**src/rtl/dot_mac_pipe.sv**
```systemverilog
// dot_mac_pipe: three-stage unsigned dot-product multiply-accumulate pipeline.
// Stage 1 registers the per-lane products, stage 2 their full-width sum, and
// stage 3 updates the running accumulator that drives out_data.
// Optional feature: define DOT_MAC_PIPE_SAT_EN to saturate the accumulator on
// overflow; without it the accumulator wraps modulo 2^ACC_W. The sticky ovf
// flag behaves the same in both builds.
module dot_mac_pipe #(
  parameter int WIDTH = 16,
  parameter int LANES = 4,
  parameter int ACC_W = 40
) (
  input  logic                     clk,
  input  logic                     reset,
  input  logic                     in_valid,
  input  logic                     in_first,
  input  logic [LANES*WIDTH-1:0]   a_vec,
  input  logic [LANES*WIDTH-1:0]   b_vec,
  output logic                     out_valid,
  output logic [ACC_W-1:0]         out_data,
  output logic                     ovf
);

  localparam int PROD_W = 2 * WIDTH;
  localparam int SUM_W  = PROD_W + $clog2(LANES);
  localparam int EXT_W  = ((ACC_W > SUM_W) ? ACC_W : SUM_W) + 1;

  logic [PROD_W-1:0] prodNext [LANES];
  logic [PROD_W-1:0] prod     [LANES];
  logic              valid1;
  logic              first1;

  logic [SUM_W-1:0]  sumNext;
  logic [SUM_W-1:0]  sum;
  logic              valid2;
  logic              first2;

  logic [EXT_W-1:0]  total;
  logic              overflow;
  logic [ACC_W-1:0]  accNext;
  logic              ovfNext;

  // Slice each lane out of the input vectors and form its full-width product.
  always_comb begin
    for (int i = 0; i < LANES; i++) begin
      prodNext[i] = PROD_W'(a_vec[i*WIDTH +: WIDTH]) * PROD_W'(b_vec[i*WIDTH +: WIDTH]);
    end
  end

  // Stage 1: capture the lane products along with the sample's valid/first tags.
  always_ff @(posedge clk or posedge reset) begin
    if (reset) begin
      for (int i = 0; i < LANES; i++) prod[i] <= '0;
      valid1 <= 1'b0;
      first1 <= 1'b0;
    end else begin
      for (int i = 0; i < LANES; i++) prod[i] <= prodNext[i];
      valid1 <= in_valid;
      first1 <= in_first;
    end
  end

  // Add the registered products, widened so the sum can never truncate.
  always_comb begin
    sumNext = '0;
    for (int i = 0; i < LANES; i++) begin
      sumNext = sumNext + SUM_W'(prod[i]);
    end
  end

  // Stage 2: register the lane sum and forward the tags.
  always_ff @(posedge clk or posedge reset) begin
    if (reset) begin
      sum    <= '0;
      valid2 <= 1'b0;
      first2 <= 1'b0;
    end else begin
      sum    <= sumNext;
      valid2 <= valid1;
      first2 <= first1;
    end
  end

  // Form the next accumulator value one bit wider than needed, so any carry
  // past ACC_W shows up as an overflow event; a first sample restarts from zero.
  always_comb begin
    total    = (first2 ? EXT_W'(0) : EXT_W'(out_data)) + EXT_W'(sum);
    overflow = |total[EXT_W-1:ACC_W];
`ifdef DOT_MAC_PIPE_SAT_EN
    accNext  = overflow ? {ACC_W{1'b1}} : total[ACC_W-1:0];
`else
    accNext  = total[ACC_W-1:0];
`endif
    ovfNext  = first2 ? overflow : (ovf | overflow);
  end

  // Stage 3: update the accumulator and sticky flag only for valid samples;
  // bubbles leave both untouched so out_data holds between results.
  always_ff @(posedge clk or posedge reset) begin
    if (reset) begin
      out_data  <= '0;
      ovf       <= 1'b0;
      out_valid <= 1'b0;
    end else begin
      out_valid <= valid2;
      if (valid2) begin
        out_data <= accNext;
        ovf      <= ovfNext;
      end
    end
  end

endmodule

```
**config.mk**
```make
export PLATFORM = asap7
export DESIGN_NAME = dot_mac_pipe
export DESIGN_NICKNAME = d
export VERILOG_FILES = /design/src/rtl/dot_mac_pipe.sv
export SDC_FILE = /design/constraint.sdc
export NUM_CORES = 2
export LEC_CHECK = 0
export BUFFER_PORTS_ARGS = -buffer_cell BUFx4_ASAP7_75t_R
export CORE_MARGIN = 3
export CORE_UTILIZATION = 54
export CORNER = TC
export CTS_BUF_LIST = BUFx8_ASAP7_75t_R
export CTS_CLUSTER_DIAMETER = 25
export DETAILED_ROUTE_END_ITERATION = 10
export HOLD_SLACK_MARGIN = 2.0
export PLACE_DENSITY = 0.76
export SLEW_MARGIN = 20
export SYNTH_ARGS = -nofsm -noshare
export SYNTH_HDL_FRONTEND = slang
export SYNTH_SLANG_ARGS = --single-unit
```
**constraint.sdc**
```tcl
# times in ps, capacitances in fF
create_clock -name clk -period 840 [get_ports clk]
set_input_delay 42 -clock clk [delete_from_list [all_inputs] [get_ports clk]]
set_output_delay 42 -clock clk [all_outputs]
set_load 10 [all_outputs]
```
* After elaboration in Yosys (flattened, before gate mapping) *
Index checks and enable logic that the tools add are counted.

operators by class
  $add $sub $neg = 4
  multipliers = 4
  muxes and demuxes = 2
  bitwise gates (word level) = 1

operator list
  kind            number
  $mul 16x16->32  4
  $add 40x34->41  1
  $mux 40         1
  $add 33x32->34  1
  $add 34x32->34  1
  $add 32x32->33  1
  $mux 1          1
  $or 1x1->1      1

storage, ports and cells
  register bits = 208
  input port bits = 132
  output and inout port bits = 42
  word-level logic and storage cells = 23

* Logic depth before layout (Yosys ltp) *
  depth in word-level cells = 4
  depth in mapped cells = 31
  depth with buffers taken out = 29

* Least setup slack after synthesis *
OpenSTA, ideal clock, no wires.

  path kind = input to register
  from = input b_vec[17]
  to = register prod[94] in the netlist's numbering
  setup time = 18.8 ps
  data arrival time = 910.1 ps
  data required time = 821.2 ps
  setup slack = -88.9 ps
  cell stages on the path = 27
  path buffers = 2
  cells stage by stage = BUFx2 BUFx2 AND2x2 FAx1 XOR2x2 AND2x2 FAx1 XOR2x2 FAx1 MAJx2 MAJx2 INVx1 FAx1 INVx1 FAx1 MAJx2 AO21x1 AO211x2 AO221x1 NAND2x1 AO221x1 AOI211x1 OAI22x1 AO21x1 OA21x2 MAJx2 XNOR2x2

RTL lines
  item         RTL line  source
  from (decl)  17        input logic [LANES*WIDTH-1:0] b_vec,
  to (decl)    28        logic [PROD_W-1:0] prod [LANES];

==> summary.md <==
| Metric | Value |
|---|---|
| Synthesis Warnings | `1` |
| Worst path slowest cell | `FAx1` |
| Hold path cells | `2` |
| First DRT Iteration DRCs | `between 900 and 1000` |
| Worst hold margin | `between 4 and 5 ps` |
| Min-Delay Path Class | `in2reg` |
| FF-to-FF Start | `first2` |
| Fin crit period | `around 800 ps` |
| Syn Area/Cell | `~0.11 µm²` |
| Layout cell share with drive strength beyond 1 | `0.433` |
| Die W | `around 41 µm` |
| Largest fanout on the critical path | `10` |
| FF-to-FF End | `out_data[33]` |
| Setup bufs post-CTS | `0` |
| Crit path DAT | `867 ps` |
| Slew HR | `0.0130` |
| CTS tree | `done` |
| Die Area | `1660 µm²` |
| Cells after synthesis | `between 5000 and 6000` |
| Min-Delay Endpoint | `prod[64]` |
| CP Launch Type | `input port` |
| Post-synth ARST share | `1.00` |
| Crit share post-route | `0.955` |
| Min-delay src | `b_vec[16]` |
| Gpl congestion | `just over 0.6` |
| Main synth FF type | `DFFASRHQNx1` |
| Crit path top cell by count | `FAx1` |
| Area of the multi-input gates | `around 490 µm²` |
| Fin nets | `just over 7000` |
| CP required | `just over 900 ps` |
| Overflow after GRT | `0` |
| CP Class | `in2reg` |
| Status | `completed` |
| Largest net degree at the start of global routing | `91` |
| Post-DR wirelength/cell | `a little under 2 µm` |
| Drt pass-1 iters | `4` |
| Input/output buffers | `~170` |
| Core ar. | `roughly 1200 µm²` |
| Final Setup Violations | `0` |
| # rows | `~130` |
| Ports | `between 150 and 200` |
| Max Clock Freq | `about 1.2 GHz` |
| Post_cts resized | `0` |
| Post-synth cell types | `42` |
| RSZ-0062 raised after global routing | `false` |
| Fill cells | `around 6300` |
| H-tree depth | `1` |
| Tot GR Track Use | `0.0971` |
| Final hold vios | `0` |
| Initial core utilization | `0.548` |
| Final wirelength | `~13000 µm` |
| Reg2Reg Depth | `22` |
| First-pass GRT wire length | `approximately 22000 µm` |
| CTS clk-pin slew, worst paths | `16 ps` |
| Post-route antenna net violation count | `0` |
| Worst Skew | `between 8 and 9 ps` |
| Clock Latency Late Sink | `approximately 87 ps` |
| Area occupied by registers | `between 70 and 80 µm²` |
| Diode count | `0` |
| Root Driver | `BUFx8` |
| Max Slew Vio Count | `0` |
| Cell Area, Synth | `652 µm²` |
| DRC Markers | `0` |
| Max-cap violations | `0` |
| Least-Margin Pin Slew | `roughly 320 ps` |
| Seq cells post-synth | `~210` |
| Worst path max stage delay | `roughly 97 ps` |
| Crit. End Element | `flop` |
| Critical-path cell list | `BUFx4 > AND2x2 > FAx1 > INVx1 > FAx1 > NOR2x1 > FAx1 > INVx1 > FAx1 > INVx1 > FAx1 > XNOR2x1 > OR3x1 > OA22x2 > OA211x2 > OR3x1 > AO221x1 > OA211x2 > OA22x2 > OA22x2 > OR4x1 > OA211x2 > OAI21x1` |
| Vias in the first global route | `44285` |
| Layout Area Growth over Synthesis | `9.49%` |
| Clk buf depth | `3` |
| Clk sinks | `between 200 and 250` |
| Via-per-instance ratio | `6.65` |
| Die Height | `around 40 µm` |
| Post-synthesis sequential area ratio | `0.121` |
| Fin util | `0.600` |
| DP HPWL | `roughly 12000 µm` |
| Total CTS buffers | `26` |
| Reg2reg setup slack | `roughly 68 ps` |
| DR vias | `between 40000 and 50000` |
-- per-layer routing --
layer  share of wire  global-route usage  up-vias  routed length [µm]
M1                 -                   -    15801                   -
M2              0.32               0.216    25656                4160
M3              0.53               0.212     2441                6980
M4              0.12              0.0218      212                1590
M5             0.033              0.0187        4                 430
M6                 0                   0        0                   0
M7                 0                   0        -                   0
-- what timing repair did --
item	4_1_cts	5_1_grt
endpoints found under the setup margin	0	1
endpoints found under the hold margin	47	0
hold buffers	9	0
-- placed cells by master, fill, tap and decap left out, types with 9 or more instances in the layout --
cell	instances
AND2x2	1089
AND2x4	11
AND3x1	76
AND4x1	33
AO21x1	138
AO221x1	16
AO22x1	15
AO32x1	22
AOI211x1	10
AOI21x1	39
BUFx2	9
BUFx3	346
BUFx4	173
BUFx6f	26
BUFx8	31
DFFASRHQNx1	208
FAx1	831
INVx1	1544
INVx2	12
MAJx2	157
NAND2x1	147
NOR2x1	124
OA211x2	29
OA21x2	87
OA22x2	20
OAI21x1	33
OAI22x1	22
OR2x2	119
OR3x1	77
OR4x1	18
TIEHIx1	208
XNOR2x2	365
XOR2x2	235
-- worst max path at each step --
stage	cells past startpoint	from	slack, ps	to
5_1_grt	23	b_vec[54]	1	prod[31]
6_report	23	b_vec[54]	38	prod[31]
4_1_cts	23	b_vec[54]	38	prod[31]
2_1_floorplan	27	a_vec[34]	-48	prod[62]
3_5_place_dp	23	b_vec[54]	-51	prod[31]
3_3_place_gp	23	b_vec[54]	-38	prod[31]
-- sequential cells by signal, summed over array words and instances, names as in the netlist --
register / cells
first1: 1
valid1: 1
sum: 34
out_valid: 1
ovf: 1
valid2: 1
out_data: 40
prod: 128
first2: 1
-- logic make-up after synthesis --
group                      Yosys count  share of synthesized area
and+or+nand+nor                   1709                      0.232
AOI/OAI and AO/OA                  453                     0.0793
xor gates and xnor gates           602                      0.148
buffers and inverters             1764                      0.128
adders and majority gates          988                      0.292
DFF                                208                      0.121
other                                1                  0.0000671
-- stage by stage --
step           setup TNS [ps]  cells  worst slack [ps]  area [µm²]
2_1_floorplan            -159   5932             -47.9         665
3_3_place_gp             -276   6577             -38.2         707
3_5_place_dp             -445   6577             -50.7         707
4_1_cts                     0   6632              38.1         714
5_1_grt                     0   6632              1.34         714
6_report                    0   6632              38.1         714
-- worst max-delay path: cells and delay by family --
| family | cells | cell delay, ps |
|---|---|---|
| fa+ha+maj | 5 | 291 |
| compound gates | 8 | 239 |
| simple gates | 5 | 154 |
| buf+inv | 4 | 90 |
| xor+xnor | 1 | 43 |
-- synthesized netlist by cell type, types with 39 or more instances --
| cell type | number | area share |
|---|---|---|
| INVx1 | 1545 | 0.10 |
| AND2x2 | 1100 | 0.15 |
| FAx1 | 831 | 0.26 |
| XNOR2x2 | 365 | 0.090 |
| XOR2x2 | 235 | 0.058 |
| BUFx2 | 217 | 0.024 |
| DFFASRHQNx1 | 208 | 0.12 |
| MAJx2 | 157 | 0.032 |
| NAND2x1 | 147 | 0.020 |
| AO21x1 | 138 | 0.019 |
| NOR2x1 | 124 | 0.017 |
| OR2x2 | 119 | 0.016 |
| OA21x2 | 87 | 0.014 |
| OR3x1 | 77 | 0.010 |
| AND3x1 | 76 | 0.010 |
| AOI21x1 | 39 | 0.0070 |
-- area by class of cell --
type / instances / area share
repair buffers: 554 / 0.0734
multi-input cells: 3752 / 0.687
inverters: 1546 / 0.0949
clock inverters: 15 / 0.00127
well taps: 318 / 0.0130
tie cells: 208 / 0.0127
flip-flops and latches: 208 / 0.110
clock buffers: 31 / 0.00760
Power is left out: the tool's default activity adds up to more than one toggle a clock period on the data nets, which glitch-free logic cannot reach.
